File: config.mk
export PLATFORM = ihp-sg13g2
export DESIGN_NAME = spi_tx_module
export DESIGN_NICKNAME = d
export VERILOG_FILES = /design/src/rtl/spi_tx_module.sv
export SDC_FILE = /design/constraint.sdc
export NUM_CORES = 1
export LEC_CHECK = 0
export BUFFER_PORTS_ARGS = -buffer_cell sg13g2_buf_2
export CORE_MARGIN = 20
export CORE_UTILIZATION = 50
export DETAILED_ROUTE_END_ITERATION = 7
export PLACE_DENSITY = 0.83
export SYNTH_ARGS = -nofsm -noshare
export SYNTH_HDL_FRONTEND = slang
export SYNTH_SLANG_ARGS = --single-unit
export TNS_END_PERCENT = 20
File: constraint.sdc
create_clock -name spi_clk -period 1 [get_ports spi_clk]
set_input_delay 0.3 -clock spi_clk [delete_from_list [all_inputs] [get_ports spi_clk]]
set_output_delay 0.3 -clock spi_clk [all_outputs]
set_load 0.05 [all_outputs]
File: src/rtl/spi_tx_module.sv
// SPI master transmitter (CPOL=0, MSB first, SCK = spi_clk/2) with a one-entry
// holding register so consecutive bytes stream under a single CS_N assertion.
module spi_tx_module #(
  parameter int DATA_W = 8
) (
  input  logic              spi_clk,
  input  logic              reset,
  input  logic [DATA_W-1:0] tx_data,
  input  logic              write_rq,
  output logic              tx_ready,
  output logic              tx_busy,
  output logic              tx_done,
  output logic              SPI_MOSI,
  output logic              SPI_SCK,
  output logic              SPI_CS_N
);

  localparam int CW = (DATA_W > 1) ? $clog2(DATA_W) : 1;
  localparam logic [CW-1:0] LAST_BIT = CW'(DATA_W - 1);

  typedef enum logic [1:0] {IDLE, SHIFT, HOLD} state_t;

  state_t            state;
  logic [DATA_W-1:0] shreg, shreg_sh, hold_reg;
  logic              hold_full, hold_full_nx;
  logic [CW-1:0]     bit_cnt;
  logic              phase;
  logic              accept, frame_end, load_hold, fill;

  always_comb begin
    accept    = write_rq && tx_ready;
    shreg_sh  = shreg << 1;
    frame_end = (state == SHIFT) && phase && (bit_cnt == LAST_BIT);
    // Held byte moves into the shifter either from IDLE or seamlessly at frame end.
    load_hold = hold_full && ((state == IDLE) || frame_end);
    fill      = accept && (state != IDLE);
    hold_full_nx = hold_full;
    if (load_hold) hold_full_nx = 1'b0;
    if (fill)      hold_full_nx = 1'b1;
  end

  always_ff @(posedge spi_clk) begin
    if (reset) begin
      state     <= IDLE;
      shreg     <= '0;
      hold_reg  <= '0;
      hold_full <= 1'b0;
      bit_cnt   <= '0;
      phase     <= 1'b0;
      tx_ready  <= 1'b1;
      tx_busy   <= 1'b0;
      tx_done   <= 1'b0;
      SPI_MOSI  <= 1'b0;
      SPI_SCK   <= 1'b0;
      SPI_CS_N  <= 1'b1;
    end else begin
      hold_full <= hold_full_nx;
      tx_ready  <= !hold_full_nx;
      tx_done   <= 1'b0;
      if (fill) hold_reg <= tx_data;

      case (state)
        IDLE: begin
          if (hold_full || accept) begin
            state    <= SHIFT;
            shreg    <= hold_full ? hold_reg : tx_data;
            SPI_MOSI <= hold_full ? hold_reg[DATA_W-1] : tx_data[DATA_W-1];
            SPI_CS_N <= 1'b0;
            SPI_SCK  <= 1'b0;
            tx_busy  <= 1'b1;
            bit_cnt  <= '0;
            phase    <= 1'b0;
          end
        end
        SHIFT: begin
          if (!phase) begin
            phase   <= 1'b1;
            SPI_SCK <= 1'b1;
          end else begin
            phase   <= 1'b0;
            SPI_SCK <= 1'b0;
            if (bit_cnt == LAST_BIT) begin
              bit_cnt <= '0;
              if (hold_full) begin
                shreg    <= hold_reg;
                SPI_MOSI <= hold_reg[DATA_W-1];
              end else begin
                state    <= HOLD;
                SPI_MOSI <= 1'b0;
              end
            end else begin
              bit_cnt  <= bit_cnt + 1'b1;
              shreg    <= shreg_sh;
              SPI_MOSI <= shreg_sh[DATA_W-1];
            end
          end
        end
        HOLD: begin
          state    <= IDLE;
          SPI_CS_N <= 1'b1;
          SPI_SCK  <= 1'b0;
          SPI_MOSI <= 1'b0;
          tx_busy  <= 1'b0;
          tx_done  <= 1'b1;
        end
        default: state <= IDLE;
      endcase
    end
  end

endmodule

# Word-level counts from Yosys, hierarchy flattened
# Cells that the tools add are included.
[word_totals]
in_bits = 11
elab_cells = 72
ff_bits = 28
output_inout_bits = 6
[op_classes]
mux = 31
n_addsub = 1
eq_ne = 8
reduce_logical = 20
[ops]
columns = ["cell", "count"]
rows = [
  ["$mux W7", 5],
  ["$pmux W7 S2", 1],
  ["$mux W1", 11],
  ["$mux W3", 3],
  ["$mux W2", 4],
  ["$reduce_and A4 Y1", 2],
  ["$pmux W1 S2", 3],
  ["$pmux W1 S3", 2],
  ["$pmux W3 S2", 1],
  ["$reduce_and A2 Y1", 3],
  ["$reduce_and A3 Y1", 2],
  ["$reduce_bool A2 Y1", 3],
  ["$logic_and A1 B1 Y1", 5],
  ["$ne A2 B1 Y1 const B", 2],
  ["$ne A2 B2 Y1 const B", 2],
  ["$pmux W2 S2", 1],
  ["$add A3 B1 Y3 const B", 1],
  ["$eq A3 B3 Y1 const B", 1],
  ["$ne A3 B3 Y1 const B", 1],
  ["$reduce_bool A3 Y1", 1],
  ["$eq A2 B1 Y1 const B", 1],
  ["$eq A2 B2 Y1 const B", 1],
  ["$logic_not A2 Y1", 1],
  ["$logic_or A1 B1 Y1", 2],
  ["$logic_not A1 Y1", 1],
]

# Logic depth before layout (Yosys ltp)
# Gate-level depths: netlist of the first run.
[depth]
depth_word = 8
mapped_depth = 6
depth_no_buf = 4

# Worst setup path before layout of the first run
# Ideal clock, no wire load.
[synth_path]
path_kind = "register -> register"
start = "reg tx_ready"
end = "reg shreg[0]"
period_less_slack_ns = 1.152
path_stages_with_launch = 6
n_path_buf = 1
setup_slack_ns = -0.152
t_required_ns = 0.862
t_arrival_ns = 1.014
setup_time_ns = 0.138
cell_sequence = "dfrbpq_1 -> nand2_2 -> a221oi_1 -> buf_2 -> nand2_2 -> a221oi_1"
[synth_via]
elab_chain_cells = 4
[synth_rtl]
columns = ["item", "line", "rtl"]
rows = [
  ["start, declared", "10", "output logic tx_ready,"],
  ["start signal, assigned", "58", "tx_ready <= !hold_full_nx;"],
  ["$logic_and A1 B1 Y1", "31", "accept = write_rq && tx_ready;"],
  ["$logic_or A1 B1 Y1", "64", "if (hold_full || accept) begin"],
  ["$ne A2 B1 Y1 (no source line)", "-", ""],
  ["$reduce_and A4 Y1 (no source line)", "-", ""],
  ["end signal, assigned", "66", "shreg <= hold_full ? hold_reg : tx_data;"],
  ["end signal, assigned", "85", "shreg <= hold_reg;"],
  ["end signal, assigned", "93", "shreg <= shreg_sh;"],
  ["end, declared", "24", "logic [DATA_W-1:0] shreg, shreg_sh, hold_reg;"],
]
# No other way between the ends.
# A chain may end at the register's enable or synchronous reset.

# Final worst setup path of the first run
[layout_path]
start = "reg tx_ready"
end = "reg shreg[3]"
# Same word-level chain as after synthesis.

==> results of run 1 <==
-- metrics by stage --
step	utilization [%]	hold slack [ns]
2_1_floorplan	-	0.278
3_3_place_gp	65.9	0.291
3_5_place_dp	65.9	0.297
4_1_cts	67.8	0.274
5_1_grt	69.8	0.267
6_report	69.8	0.280
-- final cells by class --
type | count | share of cell area [%]
clock buffer | 8 | 2.69
inverter | 15 | 2.38
sequential | 28 | 39.3
timing repair buffer | 56 | 15.7
tie | 28 | 5.79
multi-input combinational | 118 | 34.2
-- layout by cell type, fill, tap and decap left out, types with 5 or more instances in the layout --
| cell | instances |
|---|---|
| buf_1 | 30 |
| tiehi | 28 |
| dfrbpq_1 | 24 |
| buf_2 | 22 |
| nand2_1 | 21 |
| a21oi_1 | 20 |
| inv_1 | 14 |
| nand3_1 | 13 |
| nor2_1 | 10 |
| a221oi_1 | 9 |
| o21ai_1 | 7 |
| buf_4 | 6 |
| buf_8 | 6 |
| a22oi_1 | 5 |
| and4_1 | 5 |
-- power by group through the flow --
stage | Sequential [mW] | Clock, mW | Combinational, mW
detailed placement | 1.66 | 0 | 0.346
finish | 1.64 | 0.452 | 0.383
floorplan | 1.69 | 0 | 0.202
CTS | 1.64 | 0.468 | 0.349
global placement | 1.66 | 0 | 0.340
global route | 1.65 | 0.514 | 0.423
-- worst max path at each step --
| stage | from | to | slack, ns | depth (start not counted) |
|---|---|---|---|---|
| after global routing | bit_cnt[2]$_SDFFE_PP0P_ | shreg[6]$_SDFFE_PP0P_ | -0.08 | 5 |
| after CTS | hold_full$_SDFF_PP0_ | shreg[3]$_SDFFE_PP0P_ | 0.002 | 6 |
| after global placement | write_rq | shreg[2]$_SDFFE_PP0P_ | -0.09 | 7 |
| final | tx_ready$_SDFF_PP1_ | shreg[3]$_SDFFE_PP0P_ | 0.009 | 6 |
| after floorplan | write_rq | shreg[1]$_SDFFE_PP0P_ | -0.06 | 5 |
| after detailed placement | write_rq | bit_cnt[1]$_SDFFE_PP0P_ | -0.12 | 7 |
-- layer usage --
metal,global-route usage [%],vias up
Metal5,0,-
Metal4,0,0
Metal3,8.86,21
Metal2,13.4,575
Metal1,-,761
-- kinds of logic (layout without fill, tap and decap cells) --
family          Yosys count  count (layout)
simple gates             69              69
flops                    28              28
mux                       4               4
buf+inv                  26              79
other cells               1              28
compound gates           45              45
-- worst min-delay path: cells and delay by family --
family,cells,cell delay (ns)
buffers and inverters,1,0.06
AND/OR/NAND/NOR,1,0.03
AO/OA/AOI/OAI,1,0.05
-- timing repair --
item,4_1_cts,5_1_grt
resized for setup,1,7
cloned,0,0
hold endpoints to repair,0,0
hold buffers,0,0
setup buffers,0,6
pin swaps,2,12
endpoints found under the setup margin,3,17
==> impl_metrics.yaml, run 1 <==
status:
  status: "complete, no violations"
drt:
  route.metal3.wl_mm: 1.95
  vias_per_cell: 5.36
  wire_per_inst_um: 18.9
  vias: 1357
  metal2_length_mm: 2.71
  routed.top_layer: "Metal4"
  drc_errors: 0
  wl_mm: 4.78
  metal4_length_um: 120
  ant_nets: 0
  first_pass_iters: 4
  drt_iter0_drc: 37
yosys:
  synth_seq_cells: 28
  synth_compound_area_share_pct: 17.3
  yosysMostFrequentCell: "dfrbpq_1"
  postSynthCellCount: 173
  ys_types: 30
  synth_area_per_cell_um2: 15.9
  synth_area_um2: 2750
  synth_flop_cell: "dfrbpq_1"
  ys_warn_count: 1
  synth_area_leaders: "dfrbpq_1 (50%), a21oi_1 (6.9%), nand2_1 (5.5%), a221oi_1 (4.7%), nand3_1 (4.3%)"
  synth_top_area_share_pct: 49.9
  synth_comb_area_leader: "simple AND/OR/NAND/NOR gates"
  synthSimpleGateAreaFrac_pct: 23.5
  synth_top_area_cell: "dfrbpq_1"
  synth_common_cells: "dfrbpq_1 (28), a21oi_1 (21), nand2_1 (21)"
  synth_xor_area_share_pct: 0
  muxShareOfSynthArea_pct: 2.64
  yosysSeqAreaShare_pct: 49.9
global_routing:
  grt_pass1_wl_mm: 7.89
  grt_use_total_pct: 5.44
  grt-ovfl-total: 0
  grt_max_degree: 9
  first_global_vias: 1433
  antenna_found_initial: 0
cells_and_area:
  ff_latch_area_um2: 1380
  layout-drive-gt1-share_pct: 18.6
  fillers: 255
  nNetsFinal: 263
  instances_no_fill: 253
  largest_reg_flops: 8
  antenna_cells: 0
  syn_to_final_growth_pct: 27.7
  multi_input_area_um2: 1200
  stdcell_area_um2: 3510
critical_path:
  path_buf_inv: 2
  required_ns: 1.07
  critical_path.cell_chain: "nand2_2 -> a221oi_1 -> buf_2 -> buf_2 -> and4_1 -> a221oi_1"
  start_kind: "register"
  critPathMaxFanout: 6
  rrSetupSlack_ns: 0.009
  worstReg2RegStart: "tx_ready$_SDFF_PP1_"
  reg2reg_to: "shreg[3]$_SDFFE_PP0P_"
  cp.arrival_ns: 1.06
  crit_path_end_kind: "register"
  worst_path_max_delay_cell: "dfrbpq_2"
  worst_r2r_path_depth: 6
  path_delay_family: "buffers and inverters"
  critPathKind: "reg -> reg"
  critPathMaxStageDelay_ns: 0.21
floorplan:
  rows: 18
  die_y_um: 114
  die_w_um: 114
  ios: 17
  dieArea_um2: 13000
  initial_core_util_pct: 54.7
  core_um2: 5030
  nWellTaps: 0
timing:
  fin_ws_ns: 0.00857
  drv_slew: 0
  rsz0062_at_grt: "true"
  timing_hold_violations_final: 0
  drv_fanout: 0
  fmax_ghz: 1.01
  fin_crit_ns: 0.991
  fin_setup_tns_ns: 0
  finalSetupViolCount: 0
  min_period_over_period_pct: 99.1
  worst_slew_pin_slew_ns: 0.210
  fin_skew_ns: 0.00498
  relSlewSlack_pct: 91.6
run:
  maxCapViolCount: 0
placed_design:
  port_buffers: 16
  placed_cells: 239
  hpwl_mm: 3.73
  dp_worst_setup_slack_ns: -0.118
  finalWeightedCongestion: 0.472
  placed_area_um2: 3310
power:
  max-vdd-ir-drop_mv: 7.89
  power_density_nw_per_um2: 705
  swShare_pct: 19.0
  clkPwrFrac_pct: 18.3
  p_comb_share_pct: 15.4
  total_power_mw: 2.48
  p_int_mw: 2.00
  power.switching_mw: 0.472
  leakage_nw: 111
  seqPwrFrac_pct: 66.3
clock_tree:
  cts.clk_slew.worst_paths_ns: 0.05
  cts_buffer_depth: 2
  cts_sinks: 28
  clockRootBuffer: "buf_4"
  h-tree-depth: 2
  cts_tree: "built"
  cts_buffers: 5
  clock_latency_ns: 0.20
worst_hold_path:
  min_path_cells: 3
  hold_path_end: "hold_reg[0]$_SDFFE_PP0P_"
  min-delay-start: "tx_data[0]"
  hold_path_class: "in -> reg"
(Power assumes the default switching activity.)
==> run 2, diff against run 1 <==
Settings changed: CTS_CLUSTER_DIAMETER from default to 80, PLACE_DENSITY 0.83 to 0.72.
==> impl_metrics.yaml, run 2 (synthesis results as in run 1) <==
timing:
  rsz0062_at_grt: "true"
  relSlewSlack_pct: 91.4
  fmax_ghz: 1.01
  drv_slew: 0
  min_period_over_period_pct: 99.0
  timing_hold_violations_final: 0
  drv_fanout: 0
  worst_slew_pin_slew_ns: 0.217
  whs_ns: 0.252
  finalSetupViolCount: 0
  fin_crit_ns: 0.990
  fin_skew_ns: 0.00501
floorplan:
  initial_core_util_pct: 54.7
  dieArea_um2: 13000
  die_w_um: 114
  ios: 17
  nWellTaps: 0
  die_y_um: 114
  rows: 18
  core_um2: 5030
critical_path:
  critPathMaxFanout: 6
  reg2reg_to: "shreg[3]$_SDFFE_PP0P_"
  start_kind: "register"
  cp.arrival_ns: 1.06
  rrSetupSlack_ns: 0.01
  crit_path_end_kind: "register"
  startpoint: "tx_ready$_SDFF_PP1_"
  worst_r2r_path_depth: 6
  critPathKind: "reg -> reg"
  worstReg2RegStart: "tx_ready$_SDFF_PP1_"
  required_ns: 1.07
power:
  leakage_nw: 113
  power_density_nw_per_um2: 718
  max-vdd-ir-drop_mv: 7.24
cells_and_area:
  final_common_cell: "tiehi"
  layout-drive-gt1-share_pct: 19.8
  finish.utilization_pct: 69.5
  layout_common_cells: "tiehi (28), buf_1 (25), dfrbpq_1 (23), nand2_1 (21), buf_2 (20)"
  instances_no_fill: 247
  nNetsFinal: 257
  antenna_cells: 0
  fillers: 255
  syn_to_final_growth_pct: 27.0
  largest_reg_flops: 8
drt:
  wire_per_inst_um: 21.6
  drc_errors: 0
  drt_iter0_drc: 94
  first_pass_iters: 4
  vias: 1446
  ant_nets: 0
  vias_per_cell: 5.85
  wl_mm: 5.33
global_routing:
  first_global_vias: 1435
  grt_use_total_pct: 5.97
  antenna_found_initial: 0
  grt_pass1_wl_mm: 8.46
  grt_max_degree: 9
  grt-ovfl-total: 0
clock_tree:
  clockRootBuffer: "buf_4"
  cts_buffer_depth: 2
  cts_tree: "built"
  cts_sinks: 28
  clock_latency_ns: 0.20
  cts.clk_slew.worst_paths_ns: 0.05
  cts_buffers: 5
  h-tree-depth: 2
worst_hold_path:
  hold_path_class: "in -> reg"
  min_path_cells: 2
  hold_path_end: "hold_full$_SDFF_PP0_"
  min-delay-start: "reset"
run:
  maxCapViolCount: 0
placed_design:
  hpwl_mm: 4.17
  finalWeightedCongestion: 0.475
  port_buffers: 16
  placed_cells: 232
status:
  status: "complete, no violations"
## run 2: repair_timing
item / 4_1_cts / 5_1_grt
gates resized for setup: 2 / 11
endpoints found under the setup margin: 8 / 18
hold buffers: 0 / 0
setup buffers: 1 / 6
pin swaps: 1 / 14
## run 2: worst max path at each step
stage / endpoint / slack, ns / cells after the start
5_1_grt: shreg[1]$_SDFFE_PP0P_ / -0.03 / 5
3_3_place_gp: shreg[4]$_SDFFE_PP0P_ / -0.10 / 7
2_1_floorplan: shreg[1]$_SDFFE_PP0P_ / -0.06 / 5
6_report: shreg[3]$_SDFFE_PP0P_ / 0.01 / 6
4_1_cts: hold_reg[2]$_SDFFE_PP0P_ / -0.0007 / 5
3_5_place_dp: shreg[3]$_SDFFE_PP0P_ / -0.12 / 7
## run 2: metal layers
| layer | global-route usage (%) | routed length (um) | vias to the layer above | share of wire (%) |
|---|---|---|---|---|
| Metal2 | 16.3 | 2890 | 660 | 54 |
| Metal3 | 8.52 | 2210 | 38 | 42 |
| Metal4 | 0 | 214 | 2 | 4.0 |
| Metal5 | 0 | 11 | - | 0.21 |
| Metal1 | - | - | 746 | - |
## run 2: cell type report
class                           count  area [um^2]  area share, %
Clock buffer                        8         94.3           2.70
Inverter                           15         81.6           2.34
Multi-Input combinational cell    118         1210           34.7
Sequential cell                    28         1380           39.5
Tie cell                           28          203           5.82
Timing Repair Buffer               50          521           14.9
## run 2: through the flow
stage / total power, mW / area [um^2] / TNS (ns) / setup WS, ns
6_report: 2.51 / 3490 / 0 / 0.00959
5_1_grt: 2.59 / 3490 / -0.0822 / -0.0300
4_1_cts: 2.47 / 3380 / -0.000741 / -0.000741
3_5_place_dp: 2.02 / 3280 / -1.29 / -0.117
3_3_place_gp: 2.00 / 3280 / -0.956 / -0.104
2_1_floorplan: 1.89 / 2950 / -0.458 / -0.0644
## run 2: power breakdown
| part | total (mW) | switching (mW) | internal [mW] |
|---|---|---|---|
| Combinational | 0.402 | 0.217 | 0.185 |
| Sequential | 1.64 | 0.0338 | 1.61 |
| Clock | 0.462 | 0.243 | 0.219 |
| Total | 2.51 | 0.494 | 2.01 |
## run 2: worst max-delay path, stage by stage (launching register included)
cell      delay (ns)
dfrbpq_2        0.21
nand2_2         0.06
a221oi_1        0.13
buf_2           0.14
buf_8           0.09
and4_1          0.15
a221oi_1        0.08
==> run 3, diff against run 2 <==
Settings changed: CORE_ASPECT_RATIO from default to 1.4.
==> impl_metrics.yaml, run 3 (synthesis results as in run 1) <==
placed_design:
  placed_area_um2: 3330
  placed_cells: 235
  port_buffers: 16
  dp_worst_setup_slack_ns: -0.125
  hpwl_mm: 4.07
  finalWeightedCongestion: 0.471
cells_and_area:
  layout-drive-gt1-share_pct: 19.2
  nNetsFinal: 260
  layout_common_cells: "tiehi (28), buf_1 (27), dfrbpq_1 (24), nand2_1 (21), buf_2 (21)"
  largest_reg_flops: 8
  finish.utilization_pct: 67.7
  antenna_cells: 0
  syn_to_final_growth_pct: 27.6
  instances_no_fill: 250
  stdcell_area_um2: 3510
  final_common_cell: "tiehi"
clock_tree:
  cts_hold_buf: 0
  clockRootBuffer: "buf_4"
  h-tree-depth: 2
  cts_tree: "built"
  cts_buffers: 5
  cts_sinks: 28
  clock_latency_ns: 0.20
  cts_buffer_depth: 2
  cts.clk_slew.worst_paths_ns: 0.05
global_routing:
  grt_max_degree: 9
  antenna_found_initial: 0
  grt_pass1_wl_mm: 8.14
  grt_use_total_pct: 5.62
  first_global_vias: 1419
  grt-ovfl-total: 0
timing:
  timing_hold_violations_final: 0
  fin_ws_ns: 0.00986
  fin_crit_ns: 0.990
  min_period_over_period_pct: 99.0
  finalSetupViolCount: 0
  rsz0062_at_grt: "true"
  drv_fanout: 0
  drv_slew: 0
  fin_skew_ns: 0.00726
  fmax_ghz: 1.01
  relSlewSlack_pct: 90.8
  worst_slew_pin_slew_ns: 0.231
drt:
  drt_iter0_drc: 60
  first_pass_iters: 4
  wl_mm: 5.08
  vias_per_cell: 5.61
  drc_errors: 0
  vias: 1403
  wire_per_inst_um: 20.3
  ant_nets: 0
floorplan:
  rows: 22
  initial_core_util_pct: 53.0
  die_y_um: 128
  ios: 17
  die_w_um: 103
  nWellTaps: 0
  core_um2: 5190
  dieArea_um2: 13100
critical_path:
  cp.arrival_ns: 1.07
  start_kind: "register"
  critPathMaxFanout: 6
  critPathKind: "reg -> reg"
  crit_path_end_kind: "register"
  required_ns: 1.08
power:
  power_density_nw_per_um2: 708
  leakage_nw: 122
  total_power_mw: 2.49
  max-vdd-ir-drop_mv: 15.7
worst_hold_path:
  hold_path_class: "in -> reg"
status:
  status: "complete, no violations"
run:
  maxCapViolCount: 0
run 3: cell count changes in the layout (fill, tap and decap cells not counted):
cell and delta:
dfrbpq_2 -1, dfrbpq_1 +1, buf_1 +2, a21oi_2 -1, a21oi_1 +1, buf_2 +1
run 3: cell type report:
cell class | count | area (um^2)
Fill cell | 270 | 1680
Sequential cell | 28 | 1380
Multi-Input combinational cell | 118 | 1210
Timing Repair Buffer | 53 | 544
Tie cell | 28 | 203
Clock buffer | 8 | 94.3
Inverter | 15 | 81.6
run 3: through the flow:
| step | hold WS (ns) | setup TNS (ns) |
|---|---|---|
| 3_5_place_dp | 0.290 | -1.52 |
| 4_1_cts | 0.278 | 0 |
| 3_3_place_gp | 0.284 | -0.952 |
| 5_1_grt | 0.277 | -0.378 |
| 6_report | 0.283 | 0 |
| 2_1_floorplan | 0.278 | -0.458 |
run 3: worst max-delay path, stage by stage (launching register included):
cell and delay [ns]:
dfrbpq_2 0.22, nor2_2 0.04, a221oi_1 0.15, buf_2 0.14
buf_2 0.11, nand4_1 0.12, a21oi_1 0.09
run 3: routing by layer:
metal / share of wire (%) / vias up / routed length (um) / global-route usage [%]
Metal1: - / 763 / - / -
Metal2: 60 / 602 / 3040 / 15.9
Metal3: 37 / 38 / 1860 / 7.76
Metal4: 3.5 / 0 / 178 / 0.115
Metal5: 0 / - / 0 / 0
run 3: path summary, 6_finish.rpt:
kind	start	end	slack [ns]	depth (start not counted)
worst min register to register	hold_reg[7]$_SDFFE_PP0P_	hold_reg[7]$_SDFFE_PP0P_	0.30	2
worst max register to register	state[0]$_SDFFE_PP0P_	bit_cnt[1]$_SDFFE_PP0P_	0.01	6
worst min-delay path	tx_data[2]	hold_reg[2]$_SDFFE_PP0P_	0.28	3
worst max-delay path	state[0]$_SDFFE_PP0P_	bit_cnt[1]$_SDFFE_PP0P_	0.01	6
run 3: what timing repair did:
action                     CTS  global route
pin swaps                    2             2
setup endpoints to repair   12            21
resized for setup            2             8
setup buffers                1             6
run 3: power by group:
part,total [mW],internal [mW],switching [mW]
registers,1.64,1.61,0.0326
clock network,0.455,0.219,0.236
logic,0.387,0.174,0.212
